--- src/rtl/serial_tx_uart.sv ---
// Buffered UART transmitter: byte FIFO in front of an 8N1 serializer (8E1 when
// SERIAL_TX_UART_PARITY_EN is defined). Ports are identical in both builds.
module serial_tx_uart #(
  parameter int BAUD_DIV   = 434,
  parameter int FIFO_DEPTH = 16
) (
  input  logic                          clock,
  input  logic                          reset,
  input  logic [7:0]                    serial_data_in,
  input  logic                          serial_wren_in,
  output logic                          serial_ready_out,
  output logic                          tx_out,
  output logic                          busy_out,
  output logic [$clog2(FIFO_DEPTH):0]   fifo_count_out
);

  localparam int PTR_W = $clog2(FIFO_DEPTH);
  localparam int CNT_W = PTR_W + 1;
  localparam logic [CNT_W-1:0] FULL_CNT  = CNT_W'(FIFO_DEPTH);
  localparam logic [15:0]      BAUD_LAST = 16'(BAUD_DIV - 1);

  typedef enum logic [2:0] {IDLE, START, DATA, PARITY, STOP} state_t;

  // Handshake: a byte is taken on any edge where serial_wren_in and
  // serial_ready_out are both high; ready depends only on count and reset.
  logic [7:0]       mem [FIFO_DEPTH];
  logic [PTR_W-1:0] wr_ptr, rd_ptr;
  logic [CNT_W-1:0] count;
  state_t           state, state_d;
  logic [15:0]      baud_cnt, baud_d;
  logic [2:0]       bit_idx, bit_d;
  logic [7:0]       shift_reg, shift_d;
  logic             tx_q, tx_d;
  logic             push, pop;

  assign serial_ready_out = reset && (count != FULL_CNT);
  assign push             = serial_wren_in && serial_ready_out;
  assign pop              = (state == IDLE) && (count != '0);
  assign busy_out         = (state != IDLE) || (count != '0);
  assign fifo_count_out   = count;
  assign tx_out           = tx_q;

  always_comb begin
    state_d = state;
    baud_d  = baud_cnt;
    bit_d   = bit_idx;
    shift_d = shift_reg;
    if (state == IDLE) begin
      if (pop) begin
        state_d = START;
        baud_d  = '0;
        shift_d = mem[rd_ptr];
      end
    end else if (baud_cnt == BAUD_LAST) begin
      baud_d = '0;
      case (state)
        START: begin
          state_d = DATA;
          bit_d   = '0;
        end
        DATA: begin
          if (bit_idx == 3'd7) begin
`ifdef SERIAL_TX_UART_PARITY_EN
            state_d = PARITY;
`else
            state_d = STOP;
`endif
          end else begin
            bit_d = bit_idx + 3'd1;
          end
        end
        PARITY:  state_d = STOP;
        default: state_d = IDLE;
      endcase
    end else begin
      baud_d = baud_cnt + 16'd1;
    end

    // Line level is decided from the next state so tx_out comes straight from a flop.
    case (state_d)
      START:   tx_d = 1'b0;
      DATA:    tx_d = shift_d[bit_d];
      PARITY:  tx_d = ^shift_d;
      default: tx_d = 1'b1;
    endcase
  end

  always_ff @(posedge clock) begin
    if (!reset) begin
      state     <= IDLE;
      baud_cnt  <= '0;
      bit_idx   <= '0;
      shift_reg <= '0;
      tx_q      <= 1'b1;
      wr_ptr    <= '0;
      rd_ptr    <= '0;
      count     <= '0;
    end else begin
      state     <= state_d;
      baud_cnt  <= baud_d;
      bit_idx   <= bit_d;
      shift_reg <= shift_d;
      tx_q      <= tx_d;
      if (push) wr_ptr <= wr_ptr + PTR_W'(1);
      if (pop)  rd_ptr <= rd_ptr + PTR_W'(1);
      if (push && !pop)      count <= count + CNT_W'(1);
      else if (!push && pop) count <= count - CNT_W'(1);
    end
  end

  always_ff @(posedge clock) begin
    if (push) mem[wr_ptr] <= serial_data_in;
  end

endmodule

--- config.mk ---
export PLATFORM = ihp-sg13g2
export DESIGN_NAME = serial_tx_uart
export DESIGN_NICKNAME = d
export VERILOG_FILES = /design/src/rtl/serial_tx_uart.sv
export SDC_FILE = /design/constraint.sdc
export NUM_CORES = 1
export LEC_CHECK = 0
export BUFFER_PORTS_ARGS = -buffer_cell sg13g2_buf_4
export CORE_AREA = 35 35 274 158
export DETAILED_ROUTE_END_ITERATION = 6
export DIE_AREA = 0 0 309 193
export HOLD_SLACK_MARGIN = 0.15
export PLACE_DENSITY = 0.85
export SLEW_MARGIN = 40
export SYNTH_ARGS = -nofsm -noshare
export SYNTH_HDL_FRONTEND = slang
export SYNTH_SLANG_ARGS = --single-unit
--- constraint.sdc ---
create_clock -name clock -period 1.6 [get_ports clock]
set_input_delay 0.16 -clock clock [delete_from_list [all_inputs] [get_ports clock]]
set_output_delay 0.16 -clock clock [all_outputs]
set_load 0.01 [all_outputs]
--- ihp-sg13g2_excerpts/config.mk ---
# Excerpt of ihp-sg13g2/config.mk
# A value set with ?= is a default, which the design's own settings replace.
export DONT_USE_CELLS += \
sg13g2_lgcp_1 \
sg13g2_sighold \
sg13g2_slgcp_1 \
sg13g2_dfrbp_2
export IO_PLACER_V ?= Metal2
export IO_PLACER_H ?= Metal3
export MIN_ROUTING_LAYER    ?= Metal2
export MAX_ROUTING_LAYER    ?= Metal5
--- ihp-sg13g2_excerpts/tech.lef ---
# Excerpt of ihp-sg13g2/lef/sg13g2_tech.lef
LAYER Metal2
  TYPE ROUTING ;
  DIRECTION VERTICAL ;
  PITCH 0.48 ;
  WIDTH 0.20 ;
END Metal2
LAYER Metal3
  TYPE ROUTING ;
  DIRECTION HORIZONTAL ;
  PITCH 0.42 ;
  WIDTH 0.20 ;
END Metal3
LAYER Metal4
  TYPE ROUTING ;
  DIRECTION VERTICAL ;
  PITCH 0.48 ;
  WIDTH 0.20 ;
END Metal4
LAYER Metal5
  TYPE ROUTING ;
  DIRECTION HORIZONTAL ;
  PITCH 0.42 ;
  WIDTH 0.20 ;
END Metal5
# Excerpt of ihp-sg13g2/lef/sg13g2_stdcell.lef
SITE CoreSite
  CLASS CORE ;
  SIZE 0.48 BY 3.78 ;
END CoreSite
--- ihp-sg13g2_excerpts/setRC.tcl ---
# Excerpt of ihp-sg13g2/setRC.tcl
# Resistance in kohm and capacitance in pF, per um of wire. Final timing uses extracted values instead.
set_layer_rc -layer Metal2 -resistance 2.53519E-03 -capacitance 1.69121E-04
set_layer_rc -layer Metal3 -resistance 1.54329E-03 -capacitance 1.82832E-04
set_layer_rc -layer Metal4 -resistance 6.31424E-04 -capacitance 1.66454E-04
set_layer_rc -layer Metal5 -resistance 6.84051E-04 -capacitance 8.57431E-05
set_wire_rc -signal -resistance 2.07259E-03 -capacitance 1.73072E-04
set_wire_rc -clock -resistance 2.48603E-03 -capacitance 1.44812E-04
--- ihp-sg13g2_excerpts/cells.lib ---
/* Parts of the Liberty data used for synthesis and timing (excerpt, values as in the source). It
   holds, for a selection of cell families, the type with the most instances after synthesis of the
   first run. Some cells of the worst setup path after layout of the first run are included. Some of
   that path's arcs have their delay table, in full. The other tables are samples, cut to their
   first index points. Everything else is left out. */
/* ihp-sg13g2/lib/sg13g2_stdcell_typ_1p20V_25C.lib */
library (sg13g2_stdcell_typ_1p20V_25C) {
  delay_model : table_lookup;
  capacitive_load_unit (1,pf);
  leakage_power_unit : "1pW";
  time_unit : "1ns";
  voltage_unit : "1V";
  nom_temperature : 25;
  nom_voltage : 1.2;
  operating_conditions (sg13g2_stdcell_typ_1p20V_25C) {
    process : 1;
    temperature : 25;
    voltage : 1.2;
  }
  lu_table_template (TIMING_DELAY_7x7ds1) {
    variable_1 : input_net_transition;
    variable_2 : total_output_net_capacitance;
  }
  power_lut_template (passive_POWER_7x1ds1) {
    variable_1 : input_transition_time;
  }
  cell (sg13g2_and2_1) {
    area : 9.072;
    pin (X) {
      direction : "output";
      function : "(A*B)";
      timing () {
        related_pin : "B";
        timing_sense : positive_unate;
        timing_type : combinational;
        cell_rise (TIMING_DELAY_7x7ds1) {
          index_1 ("0.0186, 0.0966, 0.174, 0.3294, 0.6408, 1.263, 2.5074");
          index_2 ("0.001, 0.0234, 0.039, 0.0648, 0.108, 0.18, 0.3");
          values ( \
            "0.0708644, 0.139707, 0.183297, 0.254913, 0.374553, 0.573992, 0.906072", \
            "0.101782, 0.171414, 0.21506, 0.286705, 0.406499, 0.60576, 0.938076", \
            "0.12286, 0.19369, 0.237393, 0.309169, 0.428788, 0.628273, 0.960245", \
            "0.153264, 0.226618, 0.270243, 0.341977, 0.461873, 0.661303, 0.993491", \
            "0.194895, 0.275986, 0.319144, 0.390797, 0.510158, 0.709518, 1.04161", \
            "0.249501, 0.343695, 0.388548, 0.460117, 0.57928, 0.778562, 1.11102", \
            "0.321032, 0.436225, 0.485923, 0.559083, 0.679413, 0.879465, 1.2122" \
          );
        }
      }
    }
    pin (A) {
      direction : "input";
      capacitance : 0.00254256;
      rise_capacitance : 0.00254437;
      fall_capacitance : 0.00254074;
    }
    pin (B) {
      direction : "input";
      capacitance : 0.00253612;
      rise_capacitance : 0.0025895;
      fall_capacitance : 0.00248274;
    }
  }
  cell (sg13g2_dfrbpq_1) {
    area : 48.9888;
    cell_leakage_power : 510.516;
    pin (Q) {
      direction : "output";
      function : "IQ";
      timing () {
        related_pin : "CLK";
        timing_sense : non_unate;
        timing_type : rising_edge;
        cell_rise (TIMING_DELAY_7x7ds1) {
          index_1 ("0.0186, 0.0966, 0.174, 0.3294, 0.6408, 1.263, 2.5074");
          index_2 ("0.001, 0.0234, 0.039, 0.0648, 0.108, 0.18, 0.3");
          values ( \
            "0.156312, 0.221556, 0.264872, 0.336742, 0.456284, 0.655461, 0.98727", \
            "0.193883, 0.259702, 0.303134, 0.374646, 0.494267, 0.693571, 1.02603", \
            "0.219552, 0.28525, 0.328671, 0.400172, 0.519756, 0.718981, 1.05283", \
            "0.258003, 0.323679, 0.367198, 0.438686, 0.558207, 0.75734, 1.0894", \
            "0.313349, 0.378983, 0.422406, 0.494019, 0.613563, 0.812697, 1.14462", \
            "0.389671, 0.455303, 0.498808, 0.570266, 0.689911, 0.889149, 1.22102", \
            "0.492522, 0.55849, 0.601935, 0.673454, 0.793027, 0.992345, 1.32417" \
          );
        }
      }
    }
    pin (CLK) {
      direction : "input";
      capacitance : 0.00276968;
      rise_capacitance : 0.00296935;
      fall_capacitance : 0.00253673;
      internal_power () {
        rise_power (passive_POWER_7x1ds1) {
          index_1 ("0.0186, 0.0966, 0.174");
          values ( \
            "0.0110468, 0.0106605, 0.0106869" \
          );
        }
      }
    }
    pin (D) {
      direction : "input";
      capacitance : 0.00141962;
      rise_capacitance : 0.00140953;
      fall_capacitance : 0.00142972;
    }
    pin (RESET_B) {
      direction : "input";
      capacitance : 0.00508666;
      rise_capacitance : 0.00509659;
      fall_capacitance : 0.00507838;
    }
    ff (IQ,IQN) {
      clear : "RESET_B'";
      clocked_on : "CLK";
      next_state : "D";
    }
  }
  cell (sg13g2_mux2_1) {
    area : 18.144;
    cell_leakage_power : 246.339;
    pin (X) {
      direction : "output";
      function : "(!S*A0)+(S*A1)";
    }
    pin (A0) {
      direction : "input";
      capacitance : 0.00278055;
      rise_capacitance : 0.00282301;
      fall_capacitance : 0.00273808;
    }
    pin (A1) {
      direction : "input";
      capacitance : 0.00288461;
      rise_capacitance : 0.0029269;
      fall_capacitance : 0.00284232;
    }
    pin (S) {
      direction : "input";
      capacitance : 0.00505031;
      rise_capacitance : 0.00509659;
      fall_capacitance : 0.00500403;
    }
  }
  cell (sg13g2_nor2_1) {
    area : 7.2576;
    cell_leakage_power : 82.9235;
    pin (Y) {
      direction : "output";
      function : "!(A+B)";
    }
    pin (A) {
      direction : "input";
      capacitance : 0.00304068;
      rise_capacitance : 0.00301218;
      fall_capacitance : 0.00306918;
    }
    pin (B) {
      direction : "input";
      capacitance : 0.00291906;
      rise_capacitance : 0.00299277;
      fall_capacitance : 0.00284534;
    }
  }
}
* Use of the excerpt's cells after synthesis of the first run
** Cells by type
- dfrbpq_1 :: number 176, area 8622.0 µm²
- mux2_1 :: number 134, area 2431.3 µm²
- nor2_1 :: number 58, area 420.9 µm²
- and2_1 :: number 15, area 136.1 µm²
- types not in the excerpt (32) :: number 291, area 3862.7 µm²
- total :: number 674, area 15473.0 µm²

* Worst setup path after layout of the first run, arc by arc
Extracted parasitics: loads include the wires, and delays are computed at the effective capacitance, not at the whole load.
** Start of the path
- Path type :: register -> register
- Clock arrival at the launching flip-flop :: 0.3653 ns
** Arcs
- dfrbpq_1 :: timing arc CLK->Q, edges rise->rise, input wire delay 0.0000 ns, input transition 0.0255 ns, load capacitance 0.0105 pF, cell delay 0.1873 ns, output arrival 0.5526 ns
- nor4_2 :: timing arc A->Y, edges rise->fall, input wire delay 0.0001 ns, input transition 0.0520 ns, load capacitance 0.0228 pF, cell delay 0.0718 ns, output arrival 0.6245 ns
- a21oi_2 :: timing arc A2->Y, edges fall->rise, input wire delay 0.0002 ns, input transition 0.0581 ns, load capacitance 0.0198 pF, cell delay 0.1212 ns, output arrival 0.7458 ns
- and2_1 :: timing arc B->X, edges rise->rise, input wire delay 0.0005 ns, input transition 0.1053 ns, load capacitance 0.0225 pF, cell delay 0.1708 ns, output arrival 0.9171 ns
- nand3b_1 :: timing arc C->Y, edges rise->fall, input wire delay 0.0003 ns, input transition 0.1014 ns, load capacitance 0.0032 pF, cell delay 0.1005 ns, output arrival 1.0180 ns
- buf_2 :: timing arc A->X, edges fall->fall, input wire delay 0.0000 ns, input transition 0.0646 ns, load capacitance 0.0234 pF, cell delay 0.1128 ns, output arrival 1.1308 ns
- nor2b_1 :: timing arc A->Y, edges fall->rise, input wire delay 0.0001 ns, input transition 0.0484 ns, load capacitance 0.0805 pF, cell delay 0.5089 ns, output arrival 1.6399 ns
- mux2_1 :: timing arc S->X, edges rise->fall, input wire delay 0.0016 ns, input transition 0.6639 ns, load capacitance 0.0056 pF, cell delay 0.2842 ns, output arrival 1.9257 ns
** At the end point
- Arrival time :: 1.9257 ns
- Required time :: 1.8437 ns
- Path slack :: -0.0820 ns

==> summary.md, run 1 <==
| Metric | Value |
|---|---|
| Failing checks | `fanout limit, setup timing` |
| Post-synthesis cell area | `15,500 sq um` |
| Max reg flops | `around 130` |
| CTS Buffer Depth | `3` |
| Critical path's largest stage delay | `0.51 ns` |
| Status | `finished, violations left` |
| Avg Cell Area, Syn | `between 20 and 25 sq um` |
| Critical path type | `flop to flop` |
| Cell row count | `31` |
| Seq/Total Area, Yosys | `55.7%` |
| Die width | `a little over 300 um` |
| Tapcells | `0` |
| Max-fanout violation count | `1` |
| Worst-Skew Late Latency | `0.37 ns` |
| Die area | `59,600 sq um` |
| Drt first pass iters | `4` |
| RePlAce Congestion | `0.484` |
| WL per Instance | `29.5 um` |
| CP max stage cell | `nor2b_1` |
| CP delay by family, top | `simple AND/OR/NAND/NOR gates` |
| CP cell instances | `nor4_2 > a21oi_2 > and2_1 > nand3b_1 > buf_2 > nor2b_1 > mux2_1` |
| # H-tree levels | `5` |
| Area contributors post-synth | `dfrbpq_1 (56%), mux2_1 (16%), mux4_1 (8.4%)` |
| Worst hold path depth | `3` |
| Worst Path Arrival | `1.93 ns` |
| Max Slew Vio Count | `0` |
| Worst path buffer plus inverter count | `1` |
| R2R Setup Slk | `-0.08 ns` |
| Post-layout min period | `1.68 ns` |
| First-pass GRT wire length | `43.9 mm` |
| FF-to-FF path depth | `7` |
| RR Endpoint | `mem[1][0]` |
| Syn. warnings | `1` |
| DP HPWL | `19.7 mm` |
| Clock Skew | `0.00651 ns` |
| Post-Route WL | `28.9 mm` |
| Vert. Die Dim | `193 um` |
| Synth top area share | `a little under three fifths` |
| DRC errors left | `0` |
| Final setup fails | `25` |
| Unrepaired setup endpoints after global routing | `yes` |
| Fillers | `1,115` |
| Synth unique cells | `36` |
| Vias in the first global route | `6,155` |
| Hold wc startpoint | `serial_data_in[0]` |
| Detail-routed via count per cell | `6.05` |
| FF+latch count, synth | `~180` |
| FMAX | `595 MHz` |
| VDD IR-drop max | `6.37 mV` |
| CTS clk-pin slew, worst paths | `roughly 0.03 ns` |
| Post-synth top area cell | `dfrbpq_1` |
| CTS tree | `done` |
| Initial core utilization | `55.4%` |
| Final Hold Fails | `0` |
| Ant diodes | `0` |
| Residual antenna-violating net count after detailed routing | `0` |
| LEAKAGE | `~710 nW` |
| Core Area | `28,000 sq um` |
| FF-to-FF Start | `fifo_count_out[3]` |
| Pwr/cell area | `707 nW/um^2` |
| HP Class | `primary input to flop` |
| Initial antenna violation count | `0` |
| Total GRT Usage | `6.32%` |
| Port bufs | `18` |
| Critical Path RT | `1.84 ns` |
| Worst Tran Pin Value | `0.664 ns` |
| Via count | `5,927` |
| I/O pins | `19` |
| Critical path endpoint category | `flop` |
| Clock tree root buffer cell | `buf_8` |
| Synth-to-layout area growth | `24.1%` |
| Final worst slack | `-0.0820 ns` |
| Iteration-0 DRC Markers | `approximately 320` |
| CP max FO | `8` |
| GRT Residual Overflow | `0` |
| Final period util | `105%` |
| Final net count | `977` |
| Total CTS buffers | `49` |
| Worst slack at placement | `-0.123 ns` |
| Hold endpoint | `mem[2][0]` |
| Mapped Cells | `674` |
| CP startpoint kind | `flop` |
| Fraction of layout cells with a size suffix above 1 | `approximately an eighth` |
| Max-capacitance violation count | `0` |
| Largest net degree at the start of global routing | `17` |
| CTS sink cnt | `176` |
| Tot Pwr | `0.0136 W` |
| Rel. slew slack | `73.5%` |
[cell families after synthesis]
logic type	count (synthesis)	synth area share, %
AOI/OAI and AO/OA	60	4.03
buffers and inverters	70	3.93
and+or+nand+nor	177	10.1
xor gates and xnor gates	22	2.06
DFF	176	55.7
muxes	168	24.1
other	1	0.0469
[power breakdown]
| group | switching, W | internal [W] |
|---|---|---|
| registers | 0.000150 | 0.00645 |
| logic | 0.00120 | 0.00131 |
| clock network | 0.00147 | 0.00300 |
[final cells by class]
class	count	area, sq um	area share, %
clock buffers	49	1500	7.83
repair buffers	126	1390	7.23
flip-flops and latches	176	8630	44.9
tie cells	176	1280	6.65
multi-input cells	427	6270	32.6
inverters	10	56.2	0.293
clock inverters	16	87.1	0.453
[cells in the final DEF, fill, tap and decap left out, types with 6 or more instances in the layout]
cell type      Yosys  layout
a21oi_1           13      11
buf_16             0      16
and2_1            15      15
nand3_1           14      14
buf_1             40      62
mux2_1           134     134
buf_4              7      27
a221oi_1          11      11
mux4_1            34      34
nand2b_1          21      21
nor2b_1           12      10
dlygate4sd3_1      0       9
tiehi              1     176
nand2_1           23      22
nand4_1            8       8
buf_8              3      43
dfrbpq_1         176     173
buf_2             10      18
xnor2_1           17      17
o21ai_1           29      29
inv_1             10      25
nor2_1            58      56
nor3_1             6       6
[per-layer routing]
metal	vias to the layer above	share of wire, %	track usage, %	routed length, um
Metal2	2768	53	15.7	15300
Metal3	162	42	9.87	12200
Metal5	-	0.010	0	3
Metal4	2	4.6	0.395	1330
Metal1	2995	-	-	-
[worst register-to-register path, stage delays in order, from the launching register on]
cell and delay [ns]:
dfrbpq_1 0.19, nor4_2 0.07, a21oi_2 0.12, and2_1 0.17, nand3b_1 0.10, buf_2 0.11
nor2b_1 0.51, mux2_1 0.29
[how the worst max path moves through the flow]
stage,start,endpoint,slack [ns],cells past startpoint
global placement,flop,tx_out,-0.07,10
global route,fifo_count_out[0],mem[5][7],-0.16,7
finish,fifo_count_out[3],mem[1][0],-0.08,7
detailed placement,flop,tx_out,-0.12,10
CTS,fifo_count_out[0],mem[5][7],-0.1,7
floorplan,baud_cnt[0],tx_out,0.004,8
[synth_stat cells]
library cell,number
a21o_2,1
a21oi_1,13
a21oi_2,1
a221oi_1,11
a22oi_1,5
and2_1,15
and3_1,2
and4_1,4
buf_1,40
buf_2,10
buf_4,7
buf_8,3
dfrbpq_1,176
inv_1,10
mux2_1,134
mux4_1,34
nand2_1,23
nand2b_1,21
nand3_1,14
nand3b_1,3
nand4_1,8
nor2_1,58
nor2_2,2
nor2b_1,12
nor2b_2,1
nor3_1,6
nor3_2,1
nor4_1,2
nor4_2,2
o21ai_1,29
or2_1,1
or3_1,1
or4_1,1
tiehi,1
xnor2_1,17
xor2_1,5
[metrics by stage]
stage          cell area [sq um]  utilization, %  TNS (ns)  hold slack [ns]  cells
2_1_floorplan              16700               -         0            0.255    849
3_3_place_gp               17300            61.8    -0.534            0.287    890
3_5_place_dp               17300            61.8     -1.03            0.296    890
4_1_cts                    19000            68.1     -2.15            0.158    967
5_1_grt                    19200            68.7     -4.23            0.164    980
6_report                   19200            68.7     -1.15            0.189    980
[timing repair]
| action | CTS | global route |
|---|---|---|
| setup buffers | 3 | 13 |
| hold buffers | 9 | 0 |
| pin swaps | 4 | 13 |
| hold endpoints to repair | 49 | 0 |
| gates resized for setup | 4 | 12 |
| endpoints found under the setup margin | 50 | 73 |
No activity file was read; power rests on OpenSTA's default activity.
==> run 2: changes to the inputs <==
--- a/config.mk
+++ b/config.mk
@@ -10,7 +10,7 @@
 export DETAILED_ROUTE_END_ITERATION = 6
 export DIE_AREA = 0 0 309 193
 export HOLD_SLACK_MARGIN = 0.15
-export PLACE_DENSITY = 0.85
+export PLACE_DENSITY = 0.77
 export SLEW_MARGIN = 40
 export SYNTH_ARGS = -nofsm -noshare
 export SYNTH_HDL_FRONTEND = slang
==> summary.md, run 2 (synthesis gave the netlist of run 1 again) <==
| Metric | Value |
|---|---|
| Status | `finished, violations left` |
| Failing checks | `fanout limit, setup timing` |
| Iteration-0 DRC Markers | `295 (-6.9%)` |
| Final setup fails | `1 (-96%)` |
| Max-fanout violation count | `1 (unchanged)` |
| Vias in the first global route | `6,200 (+0.73%)` |
| VDD IR-drop max | `7.34 mV (+15%)` |
| Commonest non-fill, non-tap cell in the layout | `tiehi` |
| DRC errors left | `0 (unchanged)` |
| Placed inst area | `17,300 sq um (+0.20%)` |
| # H-tree levels | `5 (unchanged)` |
| Tot Pwr | `0.0134 W (-1.2%)` |
| WL per Instance | `28.1 um (-4.8%)` |
| Largest net degree at the start of global routing | `17 (unchanged)` |
| Post-layout min period | `1.64 ns (-0.0452 ns)` |
| RR Endpoint | `tx_out` |
| Max Slew Vio Count | `0 (unchanged)` |
| Hold endpoint | `baud_cnt[15]` |
| Pwr/cell area | `695 nW/um^2 (-1.7%)` |
| FF-to-FF Start | `fifo_count_out[0]` |
| Initial core utilization | `55.4% (unchanged)` |
| Die width | `309 um (unchanged)` |
| HP Class | `flop to flop` |
| CP startpoint kind | `flop` |
| Detail-routed via count per cell | `5.85 (-3.3%)` |
| Tapcells | `0 (unchanged)` |
| FF-to-FF path depth | `8 (+1)` |
| Worst Tran Pin Value | `0.326 ns (-0.338 ns)` |
| Port bufs | `18 (unchanged)` |
| CTS tree | `done` |
| CTS clk-pin slew, worst paths | `0.03 ns (about the same)` |
| CTS Buffer Depth | `3 (unchanged)` |
| Die area | `59,600 sq um (unchanged)` |
| Worst Path Arrival | `1.87 ns (-0.06 ns)` |
| CP max FO | `8 (unchanged)` |
| GRT Residual Overflow | `0 (unchanged)` |
| Critical Path RT | `1.84 ns (about the same)` |
| RePlAce Congestion | `0.477 (-1.4%)` |
| Max reg flops | `128 (unchanged)` |
| Clock tree root buffer cell | `buf_8` |
| Cell row count | `31 (unchanged)` |
| Residual antenna-violating net count after detailed routing | `0 (unchanged)` |
| Worst slack at placement | `-0.0776 ns (+0.0451 ns)` |
| Max-capacitance violation count | `0 (unchanged)` |
| DP HPWL | `20.2 mm (+2.2%)` |
| Total CTS buffers | `49 (unchanged)` |
| FMAX | `611 MHz (+2.8%)` |
| Total GRT Usage | `6.11% (-0.21 points)` |
| First-pass GRT wire length | `42.7 mm (-2.7%)` |
| Rel. slew slack | `87.0% (+13 points)` |
| CTS sink cnt | `176 (unchanged)` |
| Critical path endpoint category | `flop` |
| Core Area | `28,000 sq um (unchanged)` |
| Placed cells | `902 (+1.3%)` |
| Worst-Skew Late Latency | `0.37 ns (about the same)` |
| Drt first pass iters | `4 (unchanged)` |
| R2R Setup Slk | `-0.04 ns (+0.05 ns)` |
| Synth-to-layout area growth | `24.8%` |
| Clock Skew | `0.00910 ns (+0.00260 ns)` |
| Fraction of layout cells with a size suffix above 1 | `13.0% (+0.32 points)` |
| Post-Route WL | `27.9 mm (-3.5%)` |
| LEAKAGE | `688 nW (-2.5%)` |
| Worst hold margin | `0.307 ns (+0.118 ns)` |
| Finished Cell Area | `19,300 sq um (+0.53%)` |
| Worst hold path depth | `2 (-1)` |
| I/O pins | `19 (unchanged)` |
| Final Hold Fails | `0 (unchanged)` |
| Final net count | `991 (+1.4%)` |
| Unrepaired setup endpoints after global routing | `yes` |
| Initial antenna violation count | `0 (unchanged)` |
| Via count | `5,812 (-1.9%)` |
| Critical path type | `flop to flop` |
| Layout Cells excl Fill | `994 (+1.4%)` |
| Hold wc startpoint | `baud_cnt[15]` |
| Ant diodes | `0 (unchanged)` |
| Final worst slack | `-0.0368 ns (+0.0452 ns)` |
| Commonest non-fill, non-tap cells in the layout | `tiehi (176), dfrbpq_1 (169), mux2_1 (134)` |
| Final period util | `102% (-2.8 points)` |
| Vert. Die Dim | `193 um (unchanged)` |
| Fillers | `1,169 (+4.8%)` |
-- run 2: cell count changes in the layout (fill, tap and decap cells not counted), sizes merged --
cell,previous run,this run
buf,166,179
dlygate4sd3,9,10
-- run 2: worst max-delay path, cell delays in order, from the launching register on --
cell	delay (ns)
dfrbpq_1	0.18
nor4_2	0.24
a21oi_2	0.15
buf_1	0.17
a221oi_1	0.30
xnor2_1	0.16
xnor2_1	0.12
xnor2_1	0.09
o21ai_1	0.09
-- run 2: worst max path at each step --
stage                           start  slack [ns]     end
floorplan                 baud_cnt[0]       0.004  tx_out
global placement                 flop       -0.08  tx_out
detailed placement               flop       -0.08  tx_out
CTS                      baud_cnt[11]       -0.05  tx_out
global route             baud_cnt[14]       -0.13  tx_out
finish              fifo_count_out[0]       -0.04  tx_out
-- run 2: power by group --
| part | switching [W] | total, W | internal, W |
|---|---|---|---|
| clock network | 0.00147 | 0.00446 | 0.00300 |
| registers | 0.000148 | 0.00660 | 0.00645 |
| logic | 0.00112 | 0.00236 | 0.00124 |
| total | 0.00273 | 0.0134 | 0.0107 |
-- run 2: layer usage --
metal   up-vias  track usage [%]  wire [um]
Metal5        -                0          8
Metal1     3024                -          -
Metal4        2           0.0503        651
Metal2     2665             14.1      14200
Metal3      121             10.6      13000
-- run 2: layout make-up --
cell class | count | area [sq um] | share of cell area, %
clock buffers | 49 | 1500 | 7.79
clock inverters | 16 | 87.1 | 0.451
inverters | 10 | 56.2 | 0.291
multi-input cells | 427 | 6290 | 32.6
flip-flops and latches | 176 | 8630 | 44.7
tie cells | 176 | 1280 | 6.62
repair buffers | 140 | 1460 | 7.55
-- run 2: stage by stage --
stage / util [%] / setup TNS [ns]
4_1_cts: 68.5 / -0.0507
3_5_place_dp: 61.9 / -1.47
2_1_floorplan: - / 0
6_report: 69.1 / -0.0368
5_1_grt: 69.1 / -0.158
3_3_place_gp: 61.9 / -1.81
-- run 2: repair_timing --
item,CTS,global route
pin swaps,3,9
gates resized for setup,9,25
hold endpoints to repair,57,0
setup endpoints to repair,42,38
setup buffers,8,11
hold buffers,10,0
==> run 3: changes to the inputs <==
--- a/config.mk
+++ b/config.mk
@@ -9,8 +9,11 @@
 export CORE_AREA = 35 35 274 158
 export DETAILED_ROUTE_END_ITERATION = 6
 export DIE_AREA = 0 0 309 193
+export GPL_TIMING_DRIVEN = 0
 export HOLD_SLACK_MARGIN = 0.15
+export MAX_ROUTING_LAYER = Metal4
 export PLACE_DENSITY = 0.77
+export SETUP_SLACK_MARGIN = 0.1
 export SLEW_MARGIN = 40
 export SYNTH_ARGS = -nofsm -noshare
 export SYNTH_HDL_FRONTEND = slang
==> summary.md, run 3 (synthesis gave the netlist of run 1 again) <==
| Metric | Value |
|---|---|
| Max-fanout violation count | `1 (unchanged)` |
| First-pass GRT wire length | `44.9 mm (+5.3%)` |
| Via count | `6,096 (+4.9%)` |
| Unrepaired setup endpoints after global routing | `yes` |
| Core Area | `28,000 sq um (unchanged)` |
| Drt first pass iters | `5 (+1)` |
| Status | `finished, violations left` |
| Clock Skew | `0.00465 ns (-0.00445 ns)` |
| Tapcells | `0 (unchanged)` |
| Ant diodes | `0 (unchanged)` |
| Worst Path Arrival | `2.03 ns (+0.16 ns)` |
| Finished Cell Area | `20,100 sq um (+4.3%)` |
| CP delay by family, top | `compound AO/OA/AOI/OAI gates` |
| Iteration-0 DRC Markers | `333 (+13%)` |
| Worst slack at placement | `-0.647 ns (-0.569 ns)` |
| CP max FO | `8 (unchanged)` |
| CTS sink cnt | `176 (unchanged)` |
| Worst-Skew Late Latency | `0.37 ns (about the same)` |
| Commonest non-fill, non-tap cell in the layout | `tiehi` |
| Initial core utilization | `55.4% (unchanged)` |
| Critical path's largest stage delay | `0.30 ns (about the same)` |
| Max reg flops | `128 (unchanged)` |
| Total CTS buffers | `49 (unchanged)` |
| Largest net degree at the start of global routing | `17 (unchanged)` |
| GRT Residual Overflow | `0 (unchanged)` |
| Fillers | `1,060 (-9.3%)` |
| Failing checks | `fanout limit, setup timing` |
| DRC errors left | `0 (unchanged)` |
| Critical path type | `flop to flop` |
| Max-capacitance violation count | `0 (unchanged)` |
| Worst Tran Pin Value | `0.274 ns (-0.0522 ns)` |
| Critical path endpoint category | `flop` |
| Die width | `309 um (unchanged)` |
| Rel. slew slack | `89.1% (+2.1 points)` |
| I/O pins | `19 (unchanged)` |
| Fraction of layout cells with a size suffix above 1 | `17.4% (+4.4 points)` |
| Top cell by count, worst path | `xnor2_1` |
| Worst path buffer plus inverter count | `4 (+3)` |
| LEAKAGE | `667 nW (-3.0%)` |
| Layout Utilization | `72.1% (+3.0 points)` |
| CP max stage cell | `a221oi_1` |
| Detail-routed via count per cell | `6.01 (+2.8%)` |
| Final net count | `1,011 (+2.0%)` |
| Cell row count | `31 (unchanged)` |
| Post-layout min period | `1.79 ns (+0.153 ns)` |
| DP HPWL | `20.3 mm (+0.55%)` |
| Residual antenna-violating net count after detailed routing | `0 (unchanged)` |
| Total GRT Usage | `8.99% (+2.9 points)` |
| Final Hold Fails | `0 (unchanged)` |
| VDD IR-drop max | `14.1 mV (+92%)` |
| Final setup TNS | `-0.759 ns (-0.722 ns)` |
| Vias in the first global route | `6,205 (+0.081%)` |
| Die area | `59,600 sq um (unchanged)` |
| Commonest non-fill, non-tap cells in the layout | `tiehi (176), dfrbpq_1 (168), mux2_1 (134)` |
| Final setup fails | `12 (+11)` |
| CTS clk-pin slew, worst paths | `0.03 ns (about the same)` |
| Critical Path RT | `1.84 ns (about the same)` |
| Port bufs | `10 (-8)` |
| HP Class | `flop to flop` |
| RePlAce Congestion | `0.588 (+23%)` |
| Vert. Die Dim | `193 um (unchanged)` |
| CP cell instances | `buf_2 > buf_4 > buf_2 > buf_4 > o21ai_1 > a221oi_1 > xnor2_1 > xnor2_1 > xnor2_1 > o21ai_1` |
| Final period util | `112% (+9.6 points)` |
| CP startpoint kind | `flop` |
| # H-tree levels | `5 (unchanged)` |
| Post-Route WL | `30.7 mm (+10%)` |
| Clock tree root buffer cell | `buf_8` |
| Synth-to-layout area growth | `30.2%` |
| CTS Buffer Depth | `3 (unchanged)` |
| Pwr/cell area | `706 nW/um^2 (+1.6%)` |
| FMAX | `559 MHz (-8.6%)` |
| Worst hold margin | `0.315 ns (+0.00838 ns)` |
| CTS tree | `done` |
| Max Slew Vio Count | `0 (unchanged)` |
| Final worst slack | `-0.190 ns (-0.153 ns)` |
| Placed inst area | `17,100 sq um (-1.2%)` |
| Initial antenna violation count | `0 (unchanged)` |
| WL per Instance | `30.3 um (+7.9%)` |
## run 3: changes by cell type in the layout (fill, tap and decap cells not counted), moves of 6 or more
cell,previous run,this run
buf_8,42,69
buf_4,24,18
nor2_2,7,17
buf_16,16,22
buf_1,81,66
buf_2,16,24
nor2_1,53,43
## run 3: metrics by stage
| stage | power [W] | std cells |
|---|---|---|
| after floorplan | 0.00836 | 849 |
| after global placement | 0.00887 | 859 |
| after detailed placement | 0.00899 | 886 |
| after CTS | 0.0139 | 995 |
| after global routing | 0.0147 | 1014 |
| final | 0.0142 | 1014 |
## run 3: timing repair
item                                   4_1_cts  5_1_grt
setup endpoints to repair                  156      139
resized for setup                           80       75
pin swaps                                   25       20
endpoints found under the hold margin       57        0
hold buffers                                10        0
setup buffers                               34       19
gates cloned                                 0        0
## run 3: power breakdown
group | switching [W] | internal (W)
sequential | 0.000138 | 0.00645
combinational | 0.00141 | 0.00176
clock | 0.00146 | 0.00300
total | 0.00301 | 0.0112
## run 3: worst paths after layout
path | startpoint | cells after the start | end | slack (ns)
min reg2reg | mem[10][6] | 1 | mem[10][6] | 0.32
max reg2reg | flop | 10 | tx_out | -0.19
max | flop | 10 | tx_out | -0.19
min | mem[10][6] | 1 | mem[10][6] | 0.32
## run 3: cell type report
type	instances	area, sq um	area share (%)
sequential	176	8640	42.9
multi-input combinational	427	6340	31.5
clock buffer	49	1500	7.47
timing repair buffer	100	1300	6.46
tie	176	1280	6.34
buffer	60	942	4.67
clock inverter	16	87.1	0.432
inverter	10	59.9	0.297
## run 3: metal layers
layer	share of wire [%]	wire length, um	GRT usage [%]	up-vias
Metal1	-	-	-	3083
Metal2	52	15800	16.0	2787
Metal3	43	13100	10.4	226
Metal4	5.6	1720	0.187	0
Metal5	0	0	-	-
